**src/rtl/act_unit_scheduler.sv**
```systemverilog
// act_unit_scheduler: streams a latched z vector through one shared
// activation unit and gathers the returned activations into a vector.
module act_unit_scheduler #(
   parameter int N_NEURONS   = 4,
   parameter int DATA_W      = 8,
   parameter int ACT_LATENCY = 0
) (
   input  logic                        clk,
   input  logic                        rst,
   input  logic                        in_valid,
   output logic                        in_ready,
   input  logic [N_NEURONS*DATA_W-1:0] in_z,
   output logic                        act_valid,
   output logic [DATA_W-1:0]           act_z,
   input  logic [DATA_W-1:0]           act_a,
   output logic                        out_valid,
   input  logic                        out_ready,
   output logic [N_NEURONS*DATA_W-1:0] out_a,
   output logic                        busy
);

   localparam int IDX_W = (N_NEURONS > 1) ? $clog2(N_NEURONS) : 1;
   localparam logic [IDX_W-1:0] LAST_IDX = IDX_W'(N_NEURONS - 1);

   typedef enum logic [1:0] {IDLE, ISSUE, DRAIN, DONE} state_t;

   state_t                      state;
   state_t                      state_nxt;
   logic [IDX_W-1:0]            idx;
   logic [N_NEURONS*DATA_W-1:0] z_q;
   logic [DATA_W-1:0]           z_sel;
   logic                        cap_v;
   logic [IDX_W-1:0]            cap_idx;
   logic                        cap_last;

   always_comb begin
      z_sel = '0;
      for (int i = 0; i < N_NEURONS; i++) begin
         if (idx == IDX_W'(i)) z_sel = z_q[i*DATA_W +: DATA_W];
      end
   end

   always_comb begin
      state_nxt = state;
      in_ready  = 1'b0;
      act_valid = 1'b0;
      out_valid = 1'b0;
      busy      = 1'b1;
      unique case (state)
         IDLE: begin
            in_ready = 1'b1;
            busy     = 1'b0;
            if (in_valid) state_nxt = ISSUE;
         end
         ISSUE: begin
            act_valid = 1'b1;
            if (idx == LAST_IDX) begin
               state_nxt = (ACT_LATENCY > 0) ? DRAIN : DONE;
            end
         end
         DRAIN: begin
            if (cap_v && cap_last) state_nxt = DONE;
         end
         DONE: begin
            out_valid = 1'b1;
            if (out_ready) state_nxt = IDLE;
         end
         default: state_nxt = IDLE;
      endcase
   end

   assign act_z = act_valid ? z_sel : '0;

   always_ff @(posedge clk or posedge rst) begin
      if (rst) begin
         state <= IDLE;
         idx   <= '0;
         z_q   <= '0;
      end else begin
         state <= state_nxt;
         if (state == IDLE && in_valid) begin
            z_q <= in_z;
            idx <= '0;
         end else if (state == ISSUE) begin
            idx <= (idx == LAST_IDX) ? '0 : idx + 1'b1;
         end
      end
   end

   // Each issued slot index travels alongside the activation unit latency
   generate
      if (ACT_LATENCY == 0) begin : g_comb
         assign cap_v   = act_valid;
         assign cap_idx = idx;
      end else begin : g_pipe
         logic [ACT_LATENCY-1:0] pv;
         logic [IDX_W-1:0]       pidx [ACT_LATENCY];

         always_ff @(posedge clk or posedge rst) begin
            if (rst) begin
               pv <= '0;
               for (int i = 0; i < ACT_LATENCY; i++) pidx[i] <= '0;
            end else begin
               pv[0]   <= act_valid;
               pidx[0] <= idx;
               for (int i = 1; i < ACT_LATENCY; i++) begin
                  pv[i]   <= pv[i-1];
                  pidx[i] <= pidx[i-1];
               end
            end
         end

         assign cap_v   = pv[ACT_LATENCY-1];
         assign cap_idx = pidx[ACT_LATENCY-1];
      end
   endgenerate

   assign cap_last = (cap_idx == LAST_IDX);

   always_ff @(posedge clk or posedge rst) begin
      if (rst) begin
         out_a <= '0;
      end else if (cap_v) begin
         for (int i = 0; i < N_NEURONS; i++) begin
            if (cap_idx == IDX_W'(i)) out_a[i*DATA_W +: DATA_W] <= act_a;
         end
      end
   end

endmodule

```
**config.mk**
```make
export PLATFORM = asap7
export DESIGN_NAME = act_unit_scheduler
export DESIGN_NICKNAME = d
export VERILOG_FILES = /design/src/rtl/act_unit_scheduler.sv
export SDC_FILE = /design/constraint.sdc
export NUM_CORES = 1
export LEC_CHECK = 0
export BUFFER_PORTS_ARGS = -buffer_cell BUFx2_ASAP7_75t_R
export CAP_MARGIN = 10
export CELL_PAD_IN_SITES_DETAIL_PLACEMENT = 1
export CELL_PAD_IN_SITES_GLOBAL_PLACEMENT = 2
export CORE_ASPECT_RATIO = 0.9
export CORE_MARGIN = 2
export CORE_UTILIZATION = 33
export CORNER = WC
export DETAILED_ROUTE_END_ITERATION = 10
export PLACE_DENSITY = 0.81
export REMOVE_ABC_BUFFERS = 1
export SYNTH_ARGS = -nofsm -noshare
export SYNTH_HDL_FRONTEND = slang
export SYNTH_SLANG_ARGS = --single-unit
```
**constraint.sdc**
```tcl
# times in ps, capacitances in fF
create_clock -name clk -period 380 [get_ports clk]
set_clock_uncertainty 15 [all_clocks]
set_input_delay 57 -clock clk [delete_from_list [all_inputs] [get_ports clk]]
set_output_delay 57 -clock clk [all_outputs]
set_load 5 [all_outputs]
```
# Word level (Yosys, flattened, before mapping)
# Cells that the tools add are included.
# Widths: inputs -> output; s select.
[totals]
elab_cells = 45
out_inout_bits = 44
regBits = 68
input_bits = 44
[classes]
n_reduce_logical = 10
eq_ne = 10
mux = 17
addsub = 1
[op_table]
columns = ["cell", "n"]
rows = [
  ["$mux 8", 5],
  ["$mux 2", 7],
  ["$eq 2x2->1 const B", 4],
  ["$ne 2x2->1 const B", 4],
  ["$pmux 2 s4", 1],
  ["$reduce_and 2->1", 4],
  ["$eq 2x1->1 const B", 2],
  ["$logic_not 2->1", 2],
  ["$mux 1", 4],
  ["$reduce_and 4->1", 1],
  ["$add 2x1->2 const B", 1],
  ["$logic_and 1x1->1", 2],
  ["$reduce_bool 2->1", 1],
]

# Logic depth before layout (Yosys ltp)
# Gate-level depths: netlist of run 1.
[logic_depth]
depth_word = 6
ltp_mapped = 6
depth_no_buf = 3

# Least setup slack after synthesis of run 1
# OpenSTA, ideal clock, no wires.
[synth_path]
path_kind = "register to output"
from = "register idx[1], in the netlist cap_idx[1]"
to = "output port act_z[0]"
setup_slack_ps = -17.6
arrival_ps = 325.6
required_ps = 308.0
n_path_buf = 1
stages_incl_launch_ff = 5
path_cell_list = "DFFASRHQNx1 > INVx1 > BUFx6f > AND3x1 > AO33x2"
[synth_via]
elab_chain_len = 6
elab_cells_between_ends = 9
classes_between = "eq/ne: 3; mux: 5; reduce/logical: 1"
[synth_lines]
columns = ["item", "line_no", "rtl"]
rows = [
  ["from (decl)", "29", "logic [IDX_W-1:0] idx;"],
  ["from (signal assigned)", "85", "idx <= (idx == LAST_IDX) ? '0 : idx + 1'b1;"],
  ["$logic_not 2->1", "39", "if (idx == IDX_W'(i)) z_sel = z_q[i*DATA_W +: DATA_W];"],
  ["$mux 8 (3 in series)", "39", ""],
  ["$mux 8 *", "39", ""],
  ["$mux 8 *", "72", "assign act_z = act_valid ? z_sel : '0;"],
  ["to (decl)", "14", "output logic [DATA_W-1:0] act_z,"],
]
# Mark *: on every way between the ends. The rest lies on a longest branch, timed or not.

# Worst setup path in the final report of run 1
[layout_path]
from = "register idx[1], in the netlist cap_idx[1]"
to = "output port act_z[5]"
# The elaborated chain is that of the path after synthesis.

==> results.yml, run 1 <==
run_status:
  outcome: "finished with violations"
  violations: "negative setup slack"
synth:
  avgSynthCellArea_um2: 0.150
  synth_common_cells: "DFFASRHQNx1 (68), NAND2x1 (66), OA21x2 (57)"
  synthTopCellsByArea: "DFFASRHQNx1 (52%), OA21x2 (12%), NAND2x1 (12%)"
  yosysTopAreaCell: "DFFASRHQNx1"
  yosys.cell_types.count: 26
  netlist_area_um2: 49.9
  postSynthCellCount: 332
  synth-seq-area-share_pct: 51.7
  synth_warnings: 1
  ys_ff_latch: 68
  synth_top_area_share_pct: 51.7
  ys_async_sr_fraction_pct: 100
  synth-main-ff-cell: "DFFASRHQNx1"
  synth.most_common_cell: "DFFASRHQNx1"
global_routing:
  grt_first_pass_wirelength_um: 2070
  track_usage_pct: 6.22
  grt_pass1_vias: 3795
  grt-ovfl-total: 0
  grt_start_max_net_pins: 32
critical_path:
  cp_cell_sequence: "INVx1 > AND3x2 > AO33x2 > BUFx6f"
  critPathTopFamily: "flip-flops"
  critPathRequiredTime_ps: 308
  worst_setup_path_end_kind: "output pin"
  path_class: "reg -> out"
  start_kind: "flop"
  path_buf_inv: 2
  cp_max_fo: 8
  critPathMaxStageDelay_ps: 107
  crit_arrival_ps: 384
  cpMaxStageDelayCell: "DFFASRHQNx1"
clock_network:
  clock-root-buffer: "BUFx4"
  clkLatencyLatePin_ps: 92
  clk_pin_slew_ps: 33
  cts-buffers-inserted: 9
  cts_sinks: 68
  h-tree-depth: 3
  cts_tree: "built"
  clk_path_buf_depth: 2
power:
  power_density_nw_per_um2: 16700
  p_total_mw: 1.20
  p_leak_nw: 742
  ir_drop_uv: 4000
route:
  wl_per_cell_um: 2.23
  num_vias: 4089
  viasPerCell: 6.42
  ant_nets: 0
  drc: 0
  dr.pass1.iters: 4
  routed_wl_um: 1420
  drt_iter0_drc: 76
placed_design:
  place_congestion: 0.542
  place_ws_ps: -7.91
  io_buffers: 87
  place_area_um2: 60.4
  post-place-cells: 557
  dpl.hpwl_um: 920
finish:
  layout.cells.non_filler: 637
  diodes: 0
  drive_gt1_share_pct: 48.8
  fin_area_um2: 71.9
  final_nets: 593
  syn2layout_area_growth_pct: 44.2
die:
  start_util_pct: 34.2
  die_w_um: 17.0
  num_rows: 42
  fp.dieH_um: 15.7
  io_pins: 88
  coreArea_um2: 146
  die_area_um2: 266
job:
  drv_cap: 0
sta:
  max_slew.worst_pin.slew_ps: 156
  finalSetupViolCount: 62
  fin_crit_sh_pct: 120
  drv_slew: 0
  timing.fmax_ghz: 2.19
  period_needed_ps: 456
  tns_ps: -1126
  rsz0062_at_grt: "yes"
  relSlewSlack_pct: 51.2
  hold_viol: 0
  fin_ws_ps: -76.4
min_path:
  hold_path_class: "in -> async"
-- path summary, 6_finish.rpt --
path                                  from        end  slack, ps  depth (start not counted)
worst max register to register    state[0]   out_a[1]        -21                          6
worst max-delay path            cap_idx[1]   act_z[5]        -76                          4
max in group asynchronous              rst  out_a[28]        206                          4
min in group clk                  in_z[26]    z_q[26]          7                          3
worst min register to register    out_a[3]   out_a[3]         69                          1
worst min-delay path                   rst   out_a[3]          7                          3
-- layer usage --
layer	wire length (µm)	up-vias	share of wire [%]	global-route usage, %
M6	0	0	0	0
M1	-	1507	-	-
M5	38	0	2.7	1.73
M7	0	-	0	0
M4	177	41	12	3.34
M3	658	267	46	11.9
M2	544	2274	38	13.5
-- cells in the final DEF (no fill, tap or decap), drive strengths merged --
master / netlist / layout
NAND3: 1 / 1
OR4: 1 / 1
AND5: 8 / 8
OA21: 57 / 57
AO21: 2 / 2
AND4: 3 / 6
DFFASRHQN: 68 / 68
AO33: 8 / 8
INV: 46 / 47
OR3: 2 / 2
AOI21: 8 / 8
AND3: 3 / 3
BUF: 30 / 180
NOR2: 1 / 1
OR5: 24 / 24
TIEHI: 1 / 68
NAND2: 66 / 66
OAI21: 1 / 1
OA211: 1 / 1
AND2: 1 / 1
-- sequential cells by signal (all words and copies together) (netlist names) --
name,flops
out_a,32
z_q,32
state,2
cap_idx,2
-- layout make-up --
type | count | area [µm²]
fillers | 984 | 73.8
flip-flops and latches | 68 | 25.8
multi-input cells | 190 | 20.1
repair buffers | 165 | 16.4
tie cells | 68 | 2.97
well taps | 84 | 2.45
inverters | 46 | 2.17
clock buffers | 15 | 1.90
repair inverters | 1 | 0.0875
-- worst min-delay path: stages --
cell,delay [ps]
BUFx2,23
BUFx2,29
INVx3,55
-- report_power, final --
| part | total, mW | internal (mW) | switching, mW |
|---|---|---|---|
| sequential | 0.348 | 0.295 | 0.0528 |
| combinational | 0.729 | 0.356 | 0.372 |
| clock | 0.126 | 0.0713 | 0.0546 |
-- logic make-up (layout without fill, tap and decap cells) --
kind of cell,after synthesis,after routing,synth area share (%)
and+or+nand+nor,110,113,21.4
AOI/OAI and AO/OA,77,77,16.7
buffers and inverters,76,227,10.1
DFF,68,68,51.7
other,1,68,0.0877
-- metrics by stage --
step	hold slack, ps	utilization, %
after floorplan	56.7	-
after global placement	70.9	41.5
after detailed placement	71.5	41.5
after CTS	3.77	46.5
after global routing	0.871	49.3
final	6.55	49.3
-- what timing repair did --
item	CTS	global route
endpoints found under the setup margin	61	65
setup buffers	10	8
hold endpoints to repair	63	0
gates cloned	4	8
pin swaps	10	15
gates resized for setup	66	45
hold buffers	35	0
No activity file was read; power rests on OpenSTA's default activity.
==> run 2: changes to the inputs <==
Settings changed: ABC_AREA set to 1, CORE_UTILIZATION 33 to 34.
==> run 2 against run 1 <==
  * The run still ends with negative setup slack unresolved
  * Combinational power is 1% lower
  * Critical path depth is 3 higher
  * Routed wire length is 7.0% lower
  * Register-to-register slack better by 31 ps
  * Hold slack worse by 1.8 ps
  * Sequential power is 1% higher
  * Worst setup slack worse by 13 ps
  * Critical endpoint is now act_z[0]
==> results.yml, run 2 <==
finish:
  multiInputGateArea_um2: 26.3
  reg_top3: "out_a (32), z_q (32)"
  diodes: 0
  final_nets: 645
  mostFrequentLayoutCells: "BUFx2 (141), DFFASRHQNx1 (68), TIEHIx1 (68)"
  drive_gt1_share_pct: 34.5
  fin_area_um2: 76.8
  syn2layout_area_growth_pct: 36.1
  layout_commonest_cell: "BUFx2"
  fillCellCount: 1065
  seq_area_um2: 25.8
sta:
  fin_ws_ps: -89.6
  period_needed_ps: 470
  tns_ps: -763
  rsz0062_at_grt: "yes"
  timing.fmax_ghz: 2.13
  fin_crit_sh_pct: 124
  hold_viol: 0
  max_slew.worst_pin.slew_ps: 119
  drv_slew: 0
  relSlewSlack_pct: 62.9
  finalSetupViolCount: 12
  hold_ws_ps: 4.74
job:
  drv_cap: 0
route:
  dr.pass1.iters: 4
  wl_per_cell_um: 1.90
  drt_iter0_drc: 94
  viasPerCell: 5.79
  ant_nets: 0
  num_vias: 4021
  drc: 0
  routed_wl_um: 1320
global_routing:
  grt-ovfl-total: 0
  grt_start_max_net_pins: 36
  track_usage_pct: 5.64
  grt_first_pass_wirelength_um: 2050
  grt_pass1_vias: 3924
power:
  power_density_nw_per_um2: 15600
  ir_drop_uv: 3520
  p_leak_nw: 721
  p_total_mw: 1.20
critical_path:
  crit_arrival_ps: 398
  cp_max_fo: 6
  reg2reg_to: "out_a[7]"
  rrSetupSlack_ps: 9
  critPathRequiredTime_ps: 308
  rr_startpoint: "cap_idx[0]"
  ff2ff_path_depth: 7
  worst_setup_path_end_kind: "output pin"
  crit_path_start: "cap_idx[0]"
  start_kind: "flop"
  cp-endpoint: "act_z[0]"
  path_class: "reg -> out"
placed_design:
  dpl.hpwl_um: 955
  place_ws_ps: -15.2
  place_area_um2: 68.2
  io_buffers: 87
  place_congestion: 0.547
synth:
  synth.most_common_cell: "DFFASRHQNx1"
  synth-main-ff-cell: "DFFASRHQNx1"
  ys_ff_latch: 68
  ys_async_sr_fraction_pct: 100
  synthTopCellsByArea: "DFFASRHQNx1 (46%), NAND2x1 (10%), NAND3x1 (9.1%)"
  synth-seq-area-share_pct: 45.7
  yosysTopAreaCell: "DFFASRHQNx1"
  avgSynthCellArea_um2: 0.153
  synth_common_cells: "DFFASRHQNx1 (68), NAND2x1 (66), INVx1 (36)"
  yosys.cell_types.count: 22
  synth_top_area_share_pct: 45.7
  netlist_area_um2: 56.4
  synth_warnings: 1
  postSynthCellCount: 368
die:
  coreArea_um2: 160
  fp.dieH_um: 16.2
  die_area_um2: 285
  num_rows: 44
  die_w_um: 17.6
  start_util_pct: 35.2
  io_pins: 88
clock_network:
  clk_pin_slew_ps: 34
  h-tree-depth: 3
  cts-buffers-inserted: 9
  clkLatencyLatePin_ps: 91
  clk_path_buf_depth: 2
  cts_tree: "built"
  cts_sinks: 68
  clock-root-buffer: "BUFx4"
run_status:
  violations: "negative setup slack"
  outcome: "finished with violations"
min_path:
  hold_path_class: "in -> reg"
run 2: cell types whose count changed in the layout (fill, tap and decap cells not counted), sizes merged, moves of 28 or more:
cell	delta
OA21	-57
OAI21	+33
AO21	+32
NAND3	+31
NOR2	+28
run 2: stage by stage:
| step | utilization (%) | cells |
|---|---|---|
| detailed placement | 42.5 | 609 |
| floorplan | - | 410 |
| global placement | 42.5 | 609 |
| CTS | 46.8 | 682 |
| global route | 47.9 | 694 |
| finish | 47.9 | 694 |
run 2: where the power goes:
part	internal (mW)	switching, mW
clock network	0.0635	0.0594
logic	0.281	0.440
registers	0.288	0.0648
run 2: layout make-up:
type                            count  area share [%]
Multi-Input combinational cell    234            34.2
Sequential cell                    68            33.6
Timing Repair Buffer              180            20.0
Tie cell                           68            3.87
Tap cell                           88            3.34
Inverter                           40            2.58
Clock buffer                       14            2.15
Clock inverter                      2           0.228
run 2: worst max-delay path: stages (launching register included):
cell         delay [ps]
DFFASRHQNx1         104
BUFx3                44
NAND2x2              20
BUFx6f               33
NOR2x1               18
NOR2x1               24
AOI21x1              20
BUFx3                41
run 2: cells by family after synthesis:
kind of cell / synth area share, %
AOI/OAI and AO/OA: 14.2
DFF: 45.7
buffers and inverters: 8.14
and+or+nand+nor: 31.9
other: 0.0776
run 2: worst min path at each step:
| stage | startpoint | cells past startpoint | endpoint | slack [ps] |
|---|---|---|---|---|
| finish | in_z[25] | 4 | z_q[25] | 5 |
| global route | in_z[27] | 4 | z_q[27] | 0.2 |
| CTS | in_z[11] | 4 | z_q[11] | 0.3 |
| detailed placement | z_q[31] | 1 | z_q[31] | 71 |
| global placement | z_q[7] | 1 | z_q[7] | 71 |
| floorplan | in_z[0] | 2 | z_q[0] | 52 |
run 2: routing by layer:
layer,vias to the layer above,track usage (%),wire length (µm)
M7,-,0,0
M6,0,0,0
M5,0,2.08,48
M4,48,2.83,122
M3,165,10.5,621
M2,2234,12.3,527
M1,1574,-,-
run 2: repair_timing:
action / in CTS / in global routing
hold buffers: 50 / 6
cloned: 0 / 1
gates resized for setup: 34 / 15
setup endpoints to repair: 37 / 57
pin swaps: 4 / 3
setup buffers: 7 / 6
hold endpoints to repair: 85 / 6
==> run 3: changes to the inputs <==
Settings changed: BUFFER_PORTS_ARGS -buffer_cell BUFx2_ASAP7_75t_R to -buffer_cell BUFx4_ASAP7_75t_R.
==> run 3 against run 2 <==
  * The run still ends with negative setup slack unresolved
  * Clock power about the same
  * Combinational power increased by 17%
  * Count of clock-buffer cells in the layout decreased by 2
  * Maximum frequency increased by 1.0%
  * Cell count increased by 0.14%
  * Routed wire length increased by 4.7%
  * Cell area increased by 5.8%
  * Sequential power increased by 1%
==> results.yml, run 3 (synthesized netlist as in run 2, its figures left out) <==
run_status:
  outcome: "finished with violations"
  violations: "negative setup slack"
clock_network:
  cts_tree: "built"
  h-tree-depth: 3
  clk_path_buf_depth: 2
  clkLatencyLatePin_ps: 92
  clock-root-buffer: "BUFx4"
  cts-buffers-inserted: 9
  cts_sinks: 68
  clk_pin_slew_ps: 34
critical_path:
  path_buf_inv: 3
  critPathTopFamily: "buffers and inverters"
  worst_setup_path_end_kind: "output pin"
  start_kind: "flop"
  critPathRequiredTime_ps: 308
  cp_max_fo: 4
  cp_cell_sequence: "BUFx3 > NAND2x2 > BUFx6f > NOR2x2 > NOR2x1 > AOI21x1 > BUFx6f"
  cpMaxStageDelayCell: "DFFASRHQNx1"
  cp_common_cell: "BUFx6f"
  path_class: "reg -> out"
  crit_arrival_ps: 393
  critPathMaxStageDelay_ps: 107
finish:
  mostFrequentLayoutCells: "BUFx4 (84), DFFASRHQNx1 (68), TIEHIx1 (68)"
  syn2layout_area_growth_pct: 44.0
  layout.cells.non_filler: 695
  fillCellCount: 1055
  layout_commonest_cell: "BUFx4"
  seq_area_um2: 25.8
  reg_top3: "out_a (32), z_q (32)"
  utilization_pct: 50.6
  drive_gt1_share_pct: 35.4
  diodes: 0
  multiInputGateArea_um2: 26.5
  fin_area_um2: 81.2
  final_nets: 646
die:
  die_w_um: 17.6
  die_area_um2: 285
  num_rows: 44
  start_util_pct: 35.2
  io_pins: 88
  fp.dieH_um: 16.2
  coreArea_um2: 160
sta:
  fin_ws_ps: -84.9
  max_slew.worst_pin.slew_ps: 132
  fin_crit_sh_pct: 122
  tns_ps: -1088
  period_needed_ps: 465
  timing.fmax_ghz: 2.15
  finalSetupViolCount: 38
  relSlewSlack_pct: 58.9
  drv_slew: 0
  rsz0062_at_grt: "yes"
  hold_viol: 0
route:
  drc: 0
  dr_wl_m3_um: 646
  num_vias: 4027
  wl_per_cell_um: 1.99
  dr.pass1.iters: 3
  ant_nets: 0
  wl_m2_um: 540
  routed_wl_um: 1380
  highest_layer: "M5"
  drt_iter0_drc: 115
  dr_wl_m4_um: 133
  viasPerCell: 5.79
placed_design:
  dpl.hpwl_um: 980
  place_ws_ps: -7.20
  io_buffers: 87
  place_area_um2: 71.0
  post-place-cells: 611
  place_congestion: 0.547
global_routing:
  track_usage_pct: 5.98
  grt-ovfl-total: 0
  grt_start_max_net_pins: 30
  grt_first_pass_wirelength_um: 2160
  grt_pass1_vias: 4000
power:
  power_density_nw_per_um2: 16400
  ir_drop_uv: 4520
  p_leak_nw: 838
job:
  drv_cap: 0
min_path:
  hold_path_class: "in -> reg"
run 3: worst paths after layout:
path | startpoint | endpoint | depth (start not counted) | slack, ps
min | in_valid | cap_idx[1] | 4 | 9
max reg2reg | cap_idx[0] | out_a[0] | 8 | -18
max | cap_idx[0] | act_z[4] | 7 | -85
min reg2reg | z_q[2] | z_q[2] | 1 | 72
min in group asynchronous | rst | z_q[6] | 3 | 12
max in group asynchronous | rst | out_a[31] | 4 | 216
run 3: layout make-up:
cell class | instances | area share, %
clock inverters | 4 | 0.413
well taps | 88 | 3.16
multi-input cells | 234 | 32.6
flip-flops and latches | 68 | 31.7
repair buffers | 181 | 24.0
inverters | 40 | 2.46
tie cells | 68 | 3.66
clock buffers | 12 | 1.89
run 3: tightest hold or removal path: stages:
cell	delay, ps
BUFx4	30
OAI21x1	22
NAND2x1	19
AOI21x1	14
run 3: metrics by stage:
stage               power [mW]  hold slack [ps]
floorplan                0.847             51.6
global placement          1.05             70.6
CTS                       1.29            0.194
detailed placement        1.06             71.8
global route              1.39             5.69
finish                    1.33             8.56
run 3: per-layer routing:
metal / vias up / track usage, %
M5: 0 / 2.02
M1: 1576 / -
M7: - / 0
M6: 0 / 0
M4: 49 / 3.08
M2: 2227 / 12.7
M3: 175 / 11.5
run 3: power breakdown:
group	switching [mW]	internal (mW)	leakage (nW)	total, mW
Clock	0.0620	0.0631	32.9	0.125
Combinational	0.462	0.386	646	0.848
Sequential	0.0687	0.288	159	0.357
run 3: repair_timing:
action / 4_1_cts / 5_1_grt
setup buffers: 16 / 9
pin swaps: 15 / 3
setup endpoints to repair: 23 / 60
hold buffers: 41 / 2
resized for setup: 55 / 24
gates cloned: 0 / 2
hold endpoints to repair: 75 / 2
